## src/rtl/seg7_scan_drv.sv

```systemverilog
// seg7_scan_drv: multiplexed 7-segment display driver.
//
// A prescaler issues one SCAN_CE pulse per digit slot. SCAN_CE advances an
// external circulating-zero ring counter whose state comes back on DIG_SEL.
// The driver decodes the selected digit from shadow registers. The shadow
// registers are only refreshed at a frame boundary, so a digit never tears
// mid-frame.
//
// Ports:
//   CLK, CLR    clock, synchronous active-high reset
//   SCAN_CE     one-cycle digit-advance pulse (CE of the ring counter)
//   DIG_SEL     active-low one-hot digit select from the ring counter
//   BCD         4 bits per digit, digit i at BCD[4i+3:4i]
//   DP          decimal-point request per digit (active-high)
//   BLINK_MASK  digits that blink (active-high)
//   LZ_EN       leading-zero suppression enable
//   UPD         request to load BCD/DP/BLINK_MASK/LZ_EN at the next frame end
//   UPD_ACK     one-cycle pulse after the shadow load
//   AN          anode drive, active-low
//   SEG         segments {g,f,e,d,c,b,a}, active-low
//   SEG_DP      decimal point, active-low
module seg7_scan_drv #(
  parameter int DIGITS       = 4,
  parameter int PRESCALE     = 50000,
  parameter int BLANK_CYCLES = 16,
  parameter int BLINK_FRAMES = 64
) (
  input  logic                CLK,
  input  logic                CLR,
  output logic                SCAN_CE,
  input  logic [DIGITS-1:0]   DIG_SEL,
  input  logic [4*DIGITS-1:0] BCD,
  input  logic [DIGITS-1:0]   DP,
  input  logic [DIGITS-1:0]   BLINK_MASK,
  input  logic                LZ_EN,
  input  logic                UPD,
  output logic                UPD_ACK,
  output logic [DIGITS-1:0]   AN,
  output logic [6:0]          SEG,
  output logic                SEG_DP
);

  localparam int PW = (PRESCALE > 1) ? $clog2(PRESCALE) : 1;
  localparam int DW = (BLANK_CYCLES > 0) ? $clog2(BLANK_CYCLES + 1) : 1;
  localparam int FW = (BLINK_FRAMES > 1) ? $clog2(BLINK_FRAMES) : 1;
  localparam int IW = $clog2(DIGITS);

  logic [PW-1:0]       presc_reg, presc_next;
  logic                scan_ce_reg, scan_ce_next;
  logic [DW-1:0]       dead_reg, dead_next;
  logic [FW-1:0]       frame_reg;
  logic                phase_reg;
  logic                pend_reg;
  logic                ack_reg;
  logic [4*DIGITS-1:0] bcd_sh_reg;
  logic [DIGITS-1:0]   dp_sh_reg, blink_sh_reg;
  logic                lz_sh_reg;
  logic [DIGITS-1:0]   an_reg, an_next;
  logic [6:0]          seg_reg, seg_next;
  logic                seg_dp_reg, seg_dp_next;

  logic                frame_end, load;
  logic [DIGITS-1:0]   sel_low;
  logic                sel_valid;
  logic [IW-1:0]       sel_idx;
  logic [3:0]          code [DIGITS];
  logic [DIGITS-1:0]   blink_vec, blank_vec;
  logic                zero_run;
  logic [3:0]          cur_code;
  logic                cur_blank, cur_dp;

  function automatic logic [6:0] seg_decode(input logic [3:0] c);
    case (c)
      4'd0:    seg_decode = 7'b1000000;
      4'd1:    seg_decode = 7'b1111001;
      4'd2:    seg_decode = 7'b0100100;
      4'd3:    seg_decode = 7'b0110000;
      4'd4:    seg_decode = 7'b0011001;
      4'd5:    seg_decode = 7'b0010010;
      4'd6:    seg_decode = 7'b0000010;
      4'd7:    seg_decode = 7'b1111000;
      4'd8:    seg_decode = 7'b0000000;
      4'd9:    seg_decode = 7'b0010000;
      default: seg_decode = 7'b0111111;  // non-BCD codes show a dash
    endcase
  endfunction

  // Timing: SCAN_CE is registered off presc_next so that it is high in the
  // same cycle the count sits at PRESCALE-1.
  always_comb begin
    presc_next   = (presc_reg == PW'(PRESCALE - 1)) ? '0 : presc_reg + PW'(1);
    scan_ce_next = (presc_next == PW'(PRESCALE - 1));
    if (scan_ce_reg)
      dead_next = DW'(BLANK_CYCLES);
    else if (dead_reg != '0)
      dead_next = dead_reg - DW'(1);
    else
      dead_next = '0;
    frame_end = scan_ce_reg && !DIG_SEL[DIGITS-1];
    load      = frame_end && pend_reg;
  end

  // Digit select: valid only when exactly one bit of DIG_SEL is low.
  always_comb begin
    sel_low   = ~DIG_SEL;
    sel_valid = (sel_low != '0) && ((sel_low & (sel_low - DIGITS'(1))) == '0);
    sel_idx   = '0;
    for (int i = 0; i < DIGITS; i++)
      if (sel_low[i]) sel_idx = IW'(i);
  end

  for (genvar gi = 0; gi < DIGITS; gi++) begin : g_digit
    assign code[gi]      = bcd_sh_reg[4*gi +: 4];
    assign blink_vec[gi] = phase_reg && blink_sh_reg[gi];
  end

  // Leading-zero run is scanned from the most significant digit downwards;
  // digit 0 always stays visible so a zero value still shows "0".
  always_comb begin
    zero_run  = 1'b1;
    blank_vec = blink_vec;
    for (int i = DIGITS - 1; i > 0; i--) begin
      zero_run = zero_run && (code[i] == 4'd0);
      if (lz_sh_reg && zero_run) blank_vec[i] = 1'b1;
    end
  end

  always_comb begin
    cur_code  = code[sel_idx];
    cur_blank = blank_vec[sel_idx];
    cur_dp    = dp_sh_reg[sel_idx];
    // Anodes go dark while the dead-time counter is (about to be) nonzero so
    // the previous digit's segments never ghost onto the new anode.
    an_next   = (!sel_valid || dead_next != '0) ? '1 : DIG_SEL;
    if (!sel_valid || cur_blank) begin
      seg_next    = 7'h7F;
      seg_dp_next = 1'b1;
    end else begin
      seg_next    = seg_decode(cur_code);
      seg_dp_next = ~cur_dp;
    end
  end

  always_ff @(posedge CLK) begin
    if (CLR) begin
      presc_reg    <= '0;
      scan_ce_reg  <= 1'b0;
      dead_reg     <= '0;
      frame_reg    <= '0;
      phase_reg    <= 1'b0;
      pend_reg     <= 1'b0;
      ack_reg      <= 1'b0;
      bcd_sh_reg   <= '0;
      dp_sh_reg    <= '0;
      blink_sh_reg <= '0;
      lz_sh_reg    <= 1'b0;
      an_reg       <= '1;
      seg_reg      <= 7'h7F;
      seg_dp_reg   <= 1'b1;
    end else begin
      presc_reg   <= presc_next;
      scan_ce_reg <= scan_ce_next;
      dead_reg    <= dead_next;
      ack_reg     <= load;
      if (frame_end) begin
        if (frame_reg == FW'(BLINK_FRAMES - 1)) begin
          frame_reg <= '0;
          phase_reg <= ~phase_reg;
        end else begin
          frame_reg <= frame_reg + FW'(1);
        end
      end
      // A request arriving in the load cycle itself re-arms the flag.
      if (load) begin
        bcd_sh_reg   <= BCD;
        dp_sh_reg    <= DP;
        blink_sh_reg <= BLINK_MASK;
        lz_sh_reg    <= LZ_EN;
        pend_reg     <= UPD;
      end else if (UPD) begin
        pend_reg <= 1'b1;
      end
      an_reg     <= an_next;
      seg_reg    <= seg_next;
      seg_dp_reg <= seg_dp_next;
    end
  end

  assign SCAN_CE = scan_ce_reg;
  assign UPD_ACK = ack_reg;
  assign AN      = an_reg;
  assign SEG     = seg_reg;
  assign SEG_DP  = seg_dp_reg;

endmodule

```

## config.mk

```make
export PLATFORM = ihp-sg13g2
export DESIGN_NAME = seg7_scan_drv
export DESIGN_NICKNAME = d
export VERILOG_FILES = /design/src/rtl/seg7_scan_drv.sv
export SDC_FILE = /design/constraint.sdc
export NUM_CORES = 1
export LEC_CHECK = 0
export BUFFER_PORTS_ARGS = -buffer_cell sg13g2_buf_2
export CORE_MARGIN = 35
export CORE_UTILIZATION = 35
export CTS_BUF_LIST = sg13g2_buf_4
export DETAILED_ROUTE_END_ITERATION = 12
export GPL_TIMING_DRIVEN = 0
export RECOVER_POWER = 25
export SYNTH_ARGS = -nofsm -noshare
export SYNTH_HDL_FRONTEND = slang
export SYNTH_SLANG_ARGS = --single-unit
export TNS_END_PERCENT = 50
```

## constraint.sdc

```tcl
create_clock -name CLK -period 1.56 [get_ports CLK]
set_input_delay 0.078 -clock CLK [delete_from_list [all_inputs] [get_ports CLK]]
set_output_delay 0.078 -clock CLK [all_outputs]
set_load 0.005 [all_outputs]
```

-- Word level (Yosys, flattened, before mapping)
Memory sizes are Yosys's and may differ from the RTL's. A register that Yosys moved wholly into a read port is not among the register bits.
Index checks and enable logic that the tools add are counted.
- eq/ne operators: 3
- muxes and demuxes: 19
- magnitude comparators: 2
- reduce and logical (&&, ||, !) cells: 27
- bitwise gates (word level): 5
- add/sub/neg operators: 4
- operators with widths (operator ; count):
    $eq A16 B16 Y1 const B ; 2
    $add A16 B1 Y16 const B ; 1
    $logic_not A4 Y1 ; 4
    $mux W16 ; 1
    $logic_and A1 B1 Y1 ; 12
    $mux W5 ; 2
    $reduce_bool A5 Y1 ; 2
    $bmux W4 S2 ; 1
    $mux W1 ; 8
    $mux W4 ; 2
    $add A6 B1 Y6 const B ; 1
    $eq A6 B6 Y1 const B ; 1
    $mux W6 ; 1
    $sub A5 B1 Y5 const B ; 1
    $and A4 B4 Y4 ; 1
    $bmux W1 S2 ; 2
    $mux W2 ; 2
    $not A4 Y4 ; 1
    $reduce_bool A4 Y1 ; 1
    $reduce_or A2 Y1 ; 2
    $sub A4 B1 Y4 const B ; 1
    $ge A3 B3 Y1 const B ; 1
    $lt A2 B3 Y1 const B ; 1
    $not A2 Y3 ; 1
    other kinds (5) ; 8
- memory bits (read-only): 112
- bits of input ports: 32
- register bits: 61
- logic and storage cells: 74
- output and inout bits: 14
- memories kept: 1
- memory list (name ; depth ; bits a word ; rd ports ; clocked after Yosys merged registers in ; wr ports ; line ; RTL):
    (name not given) ; 16 ; 7 ; 1 ; 1 ; 0 ; 73 ; case (c)

-- Depth between registers and ports, before layout
Gate-level depths: netlist of the first run.
- depth in word-level cells: 9
- depth in mapped cells: 8
- depth with buffers taken out: 5

-- Worst setup path before layout of the first run
OpenSTA, ideal clock, no wires.
- path kind: flip-flop to flip-flop
- from: register presc_reg[2]
- to: register presc_reg[13]
- period minus slack after synthesis: 1098 ps
- data required time: 1438 ps
- setup slack: 462 ps
- setup time: 122 ps
- data arrival time: 975 ps
- cell stages (with the launch flop): 7
- buffers on the path: 1
- cell sequence: dfrbpq_1 -> nand4_1 -> buf_1 -> nor4_2 -> nand4_1 -> xor2_1 -> nor2_1
- cells in the longest elaborated chain, start to end: 2
- elaborated cells between the ends (all ways): 3
- classes of those cells: add/sub: 1; eq/ne: 1; mux: 1
- ends and longest elaborated chain (element ; line ; RTL):
    from (decl) ; 48 ; logic [PW-1:0] presc_reg, presc_next;
    from (signal assigned) ; 161 ; presc_reg <= presc_next;
    $add A16 B1 Y16 or $eq A16 B16 Y1 (tied branches) ; 91 ; presc_next = (presc_reg == PW'(PRESCALE - 1)) ? '0 : presc_reg + PW'(1);
    $mux W16 * ; 91 ;
Every way passes the cells marked *; elsewhere a longest branch is shown, timed or not.
A chain may end at the register's enable or synchronous reset.

-- Worst setup path in the final report of the first run
- from: register scan_ce_reg (netlist: SCAN_CE)
- to: register bcd_sh_reg[4]
- cells in the longest elaborated chain, start to end: 2
- ends and longest elaborated chain (element ; line ; RTL):
    from (decl) ; 49 ; logic scan_ce_reg, scan_ce_next;
    from (signal assigned) ; 162 ; scan_ce_reg <= scan_ce_next;
    $logic_and A1 B1 Y1 ; 99 ; frame_end = scan_ce_reg && !DIG_SEL[DIGITS-1];
    $logic_and A1 B1 Y1 ; 100 ; load = frame_end && pend_reg;
    to (signal assigned) ; 153 ; bcd_sh_reg <= '0;
    to (signal assigned) ; 175 ; bcd_sh_reg <= BCD;
    to (decl) ; 55 ; logic [4*DIGITS-1:0] bcd_sh_reg;
No other way between the ends.

==> results of run 1 <==
-- worst min-delay path, stage by stage --
cell     delay (ns)
buf_1          0.11
buf_1          0.13
a21oi_1        0.04
-- cell families (layout without fill, tap and decap cells) --
kind of cell | after synthesis | in the layout | share of synthesized area
AND/OR/NAND/NOR | 163 | 163 | 0.225
flip-flops | 68 | 68 | 0.547
AO/OA/AOI/OAI | 54 | 54 | 0.0867
buffers and inverters | 26 | 141 | 0.0489
XOR/XNOR | 25 | 25 | 0.0596
multiplexers | 10 | 10 | 0.0310
other | 1 | 68 | 0.00119
-- layer usage --
layer,global-route usage,up-vias
Metal1,-,1505
Metal4,0,0
Metal2,0.100,1181
Metal5,0,-
Metal3,0.0609,34
-- metrics by stage --
stage                     setup TNS, ns  setup slack (ns)
after floorplan                       0             0.462
after global placement                0             0.268
after detailed placement        -0.0440           -0.0298
after CTS                             0             0.124
after global routing                  0            0.0420
final                                 0             0.153
-- Yosys cell counts, drive strengths merged --
cell type  instances  area, um2
dfrbpq            68       3330
nand2             68        497
nor2              35        258
a21oi             34        308
buf               20        265
xor2              15        218
nor2b             13        122
mux2              10        189
xnor2             10        145
nand3              9       81.6
o21ai              9       81.6
and2               8       72.6
nand4              7       76.2
nor4               7       87.1
inv                6       32.7
nand2b             6       54.4
a22oi              5       54.2
a221oi             4       58.1
or4                3       45.4
a21o               2       25.4
nand3b             2       25.4
nor3               2       18.1
or2                2       18.1
and4               1       14.5
tiehi              1       7.26
-- worst max-delay path by stage --
stage | startpoint | end | slack (ns) | cells after the start
2_1_floorplan | presc_reg[2]$_SDFF_PP0_ | presc_reg[13]$_SDFF_PP0_ | 0.46 | 6
3_3_place_gp | SCAN_CE$_SDFF_PP0_ | bcd_sh_reg[4]$_SDFFE_PP0P_ | 0.27 | 6
3_5_place_dp | DIG_SEL[1] | SEG[3]$_SDFF_PP1_ | -0.03 | 10
4_1_cts | SCAN_CE$_SDFF_PP0_ | bcd_sh_reg[4]$_SDFFE_PP0P_ | 0.12 | 7
5_1_grt | SCAN_CE$_SDFF_PP0_ | bcd_sh_reg[4]$_SDFFE_PP0P_ | 0.04 | 7
6_report | SCAN_CE$_SDFF_PP0_ | bcd_sh_reg[4]$_SDFFE_PP0P_ | 0.15 | 7
-- power groups by stage --
stage               Combinational [mW]  Sequential (mW)  Clock, mW
finish                           0.245             2.43      0.857
global route                     0.274             2.43      0.959
CTS                              0.251             2.43      0.888
detailed placement               0.206             2.46          0
global placement                 0.198             2.46          0
floorplan                        0.136             2.45          0
-- area by class of cell --
cell class | count | share of cell area
plain buffers | 20 | 0.0319
clock buffers | 17 | 0.0317
clock inverters | 12 | 0.00839
inverters | 6 | 0.00419
multi-input cells | 252 | 0.314
flip-flops and latches | 68 | 0.428
tie cells | 68 | 0.0634
repair buffers | 86 | 0.118
==> results.ini, run 1 <==
[global_route]
grt_pass1_wl_mm = 18.2
grt_usage = 0.0392
grt_max_degree = 17
grt_pass1_vias = 2868
grt_antenna_before_repair = 0
grt-ovfl-total = 0

[timing]
drv_fanout = 1
period_share = 0.902
finalHoldViolations = 0
rsz0062_at_grt = no
skew_ns = 0.00990
timing.slew.headroom = 0.835
drv_slew = 0
setup_violations = 0
max_freq_mhz = 711
period_minus_slack_ns = 1.41
worst_slew_pin_slew_ns = 0.413
whs_ns = 0.0938

[die]
die_x_um = 202
start_util = 0.360
fp.dieH_um = 202
dieArea_um2 = 40700
rows = 34
nWellTaps = 0
ioPinCount = 46
core-area_um2 = 16900

[worst_setup_path]
endpoint_kind = flip-flop
rrSetupSlack_ns = 0.15
cp-start-kind = flip-flop
slowest_delay_ns = 0.24
ff2ff_path_depth = 7
worst_path_max_delay_cell = dfrbpq_1
crit_required_ns = 1.73
cp_cell_sequence = nor2b_2 -> and2_1 -> buf_1 -> buf_1 -> buf_1 -> nand2_1 -> a21oi_1
crit_buf_inv = 3
path_class = flip-flop to flip-flop
rr_startpoint = SCAN_CE$_SDFF_PP0_
cp_top_family = buffers and inverters
path_max_fanout = 8
r2r_end = bcd_sh_reg[4]$_SDFFE_PP0P_
crit_top_cell = buf_1
worstPathArrival_ns = 1.57

[finish]
drive_gt1_frac = 0.121
layout_common_cells = dfrbpq_1, tiehi, nand2_1
fin_nets = 551
fin_util = 0.461
instances_no_fill = 529
seq_area_um2 = 3330
fillCellCount = 1021
multi_input_area_um2 = 2450
stdcell_area_um2 = 7790
area_delta_synth_final_pct = 28.0
num_antenna_cells = 0

[synth]
ys_seq_elements = 68
syn_inst = 347
synth_area_per_cell_um2 = 17.5
seq_area_frac_synth = 0.547
ys_warn_count = 1
netlist_area_um2 = 6090
synth.distinct_cells = 35

[clocking]
root_buffer = buf_4
clock_latency_ns = 0.29
path_clk_slew_ns = 0.05
ctsHoldBuffers = 27
cts_resized = 0
cts_tree = built
cts.sinks = 68
cts_buffers = 17
cts_setup_buffers = 0
htreeDepth = 4
cts.path.max_buffers = 2

[detailed_routing]
wl_metal2_mm = 6.75
routed.top_layer = Metal4
viasPerCell = 5.14
firstDrtPassIters = 4
drt_wl_total_mm = 11.5
metal4WireLength_um = 94
wl_per_cell_um = 21.7
dr_wl_metal3_mm = 4.63
drcViolationCount = 0
postRouteAntennaNets = 0
vias = 2720
dr.first_iter.drc_count = 107

[min_path]
hold_path_depth = 3
hp-class = input port to flip-flop
min_to = lz_sh_reg$_SDFFE_PP0P_
worstHoldStart = CLR

[power]
peakVddDrop_mv = 3.67
clockPowerShare = 0.243
p_leak_nw = 604
comb_power_share = 0.069
netSwitchingFraction = 0.166
powerDensity_nw_per_um2 = 453
intPower_mw = 2.95
total_power_mw = 3.53
switchingPower_uw = 586
power_frac_seq = 0.688

[place]
dp_hpwl_mm = 8.94
gp_congestion = 0.498
dp.cells = 473
port_buffers = 44
placed_area_um2 = 7080

[run]
max_cap_violations = 0

[status]
status = finished with violations
violations = max-fanout violations

(Power assumes the default switching activity.)
==> run 2, diff against run 1 <==
- CORE_UTILIZATION: 35 -> 59
- PLACE_DENSITY: not set -> 0.84
==> results.ini, run 2 (synthesis gave the netlist of run 1 again) <==
[status]
status = finished with violations
violations = max-fanout violations

[timing]
drv_fanout = 1  ; unchanged
timing.slew.headroom = 0.869  ; +0.0342
max_freq_mhz = 711  ; about the same
finalHoldViolations = 0  ; unchanged
period_share = 0.902  ; about the same
worst_slack_ns = 0.153  ; -0.000541 ns
rsz0062_at_grt = no
period_minus_slack_ns = 1.41  ; +0.000541 ns
drv_slew = 0  ; unchanged
worst_slew_pin_slew_ns = 0.328  ; -0.0857 ns
setup_violations = 0  ; unchanged
skew_ns = 0.00622  ; -0.00368 ns
fin_tns_setup_ns = 0  ; unchanged

[place]
gp_congestion = 0.513  ; +3.2%
dp_slack_ns = -0.148  ; -0.118 ns
port_buffers = 44  ; unchanged
dp_hpwl_mm = 8.96  ; +0.16%
dp.cells = 473  ; unchanged
placed_area_um2 = 7080  ; unchanged

[worst_setup_path]
path_class = flip-flop to flip-flop
crit_required_ns = 1.71  ; -0.02 ns
endpoint_kind = flip-flop
worstPathArrival_ns = 1.56  ; about the same
path_max_fanout = 8  ; unchanged
r2r_end = bcd_sh_reg[3]$_SDFFE_PP0P_
ff2ff_path_depth = 7  ; unchanged
cp-start-kind = flip-flop
rrSetupSlack_ns = 0.15  ; about the same
rr_startpoint = SCAN_CE$_SDFF_PP0_

[die]
nWellTaps = 0  ; unchanged
dieArea_um2 = 29400  ; -28%
core-area_um2 = 9950  ; -41%
ioPinCount = 46  ; unchanged
rows = 26  ; -24%
fp.dieH_um = 172  ; -15%
die_x_um = 172  ; -15%
start_util = 0.611  ; +0.251

[global_route]
grt_pass1_wl_mm = 18.5  ; +1.5%
grt-ovfl-total = 0  ; unchanged
grt_max_degree = 17  ; unchanged
grt_usage = 0.0565  ; +0.0173
grt_antenna_before_repair = 0  ; unchanged
grt_pass1_vias = 2837  ; -1.1%

[finish]
fin_nets = 551  ; unchanged
layout_common_cells = dfrbpq_1, tiehi, nand2_1
stdcell_area_um2 = 7800  ; +0.12%
instances_no_fill = 529  ; unchanged
fin_util = 0.783  ; +0.323
area_delta_synth_final_pct = 28.1
drive_gt1_frac = 0.121  ; unchanged
num_antenna_cells = 0  ; unchanged

[clocking]
cts_tree = built
cts_setup_buffers = 0  ; unchanged
cts_resized = 0  ; unchanged
clock_latency_ns = 0.29  ; about the same
root_buffer = buf_4
htreeDepth = 4  ; unchanged
cts.sinks = 68  ; unchanged
cts_buffers = 17  ; unchanged
cts.path.max_buffers = 2  ; unchanged
path_clk_slew_ns = 0.05  ; about the same

[detailed_routing]
viasPerCell = 5.39  ; +4.8%
vias = 2851  ; +4.8%
metal4WireLength_um = 337  ; +260%
dr_wl_metal3_mm = 5.15  ; +11%
drt_wl_total_mm = 12.1  ; +5.6%
wl_per_cell_um = 22.9  ; +5.6%
firstDrtPassIters = 4  ; unchanged
drcViolationCount = 0  ; unchanged
postRouteAntennaNets = 0  ; unchanged
wl_metal2_mm = 6.63  ; -1.7%
dr.first_iter.drc_count = 180  ; +68%

[min_path]
hp-class = input port to flip-flop
worstHoldStart = DIG_SEL[3]
min_to = AN[3]$_SDFF_PP1_
hold_path_depth = 3  ; unchanged

[power]
p_leak_nw = 178  ; -70%
peakVddDrop_mv = 4.99  ; +36%
powerDensity_nw_per_um2 = 455  ; +0.36%

[run]
max_cap_violations = 0  ; unchanged

==> run 2: metal layers <==
metal | share of wire | GRT usage | up-vias
Metal1 | - | - | 1502
Metal2 | 0.55 | 0.150 | 1281
Metal3 | 0.42 | 0.0822 | 66
Metal4 | 0.028 | 0.000914 | 2
Metal5 | 0.00025 | 0 | -
==> run 2: layout make-up <==
class / count / area [um2]
tie cells: 68 / 494
clock buffers: 17 / 247
clock inverters: 12 / 65.3
flip-flops and latches: 68 / 3330
fillers: 429 / 2160
repair buffers: 86 / 922
inverters: 6 / 32.7
plain buffers: 20 / 258
multi-input cells: 252 / 2450
==> run 2: timing repair <==
action                                  CTS  global route
endpoints found under the hold margin    27             0
hold buffers                             27             0
endpoints found under the setup margin    0             0
==> run 2: metrics by stage <==
step	power (mW)	hold WS (ns)
floorplan	2.59	0.173
global placement	2.65	0.241
detailed placement	2.67	0.253
CTS	3.55	0.0637
global route	3.65	0.0520
finish	3.55	0.0678
==> run 2: worst max-delay path, stage by stage, from the launching register on <==
cell and delay, ns:
dfrbpq_1 0.24, nor2b_2 0.22, and2_1 0.13, buf_1 0.13, buf_1 0.14, buf_1 0.21, nand2_1 0.10, a21oi_1 0.11
==> run 2: report_power, final <==
part / internal [mW] / switching, mW / total, mW
registers: 2.40 / 0.0364 / 2.43
logic: 0.129 / 0.129 / 0.257
clock network: 0.419 / 0.437 / 0.857
==> run 2: how the worst max path moves through the flow <==
stage                                  to  slack [ns]               startpoint  cells past startpoint
6_report       bcd_sh_reg[3]$_SDFFE_PP0P_        0.15       SCAN_CE$_SDFF_PP0_                      7
5_1_grt        bcd_sh_reg[3]$_SDFFE_PP0P_       0.009       SCAN_CE$_SDFF_PP0_                      7
4_1_cts        bcd_sh_reg[4]$_SDFFE_PP0P_        0.14       SCAN_CE$_SDFF_PP0_                      7
3_5_place_dp            SEG[1]$_SDFF_PP1_       -0.15               DIG_SEL[1]                     10
3_3_place_gp   bcd_sh_reg[4]$_SDFFE_PP0P_        0.30       SCAN_CE$_SDFF_PP0_                      6
2_1_floorplan    presc_reg[13]$_SDFF_PP0_        0.46  presc_reg[2]$_SDFF_PP0_                      6
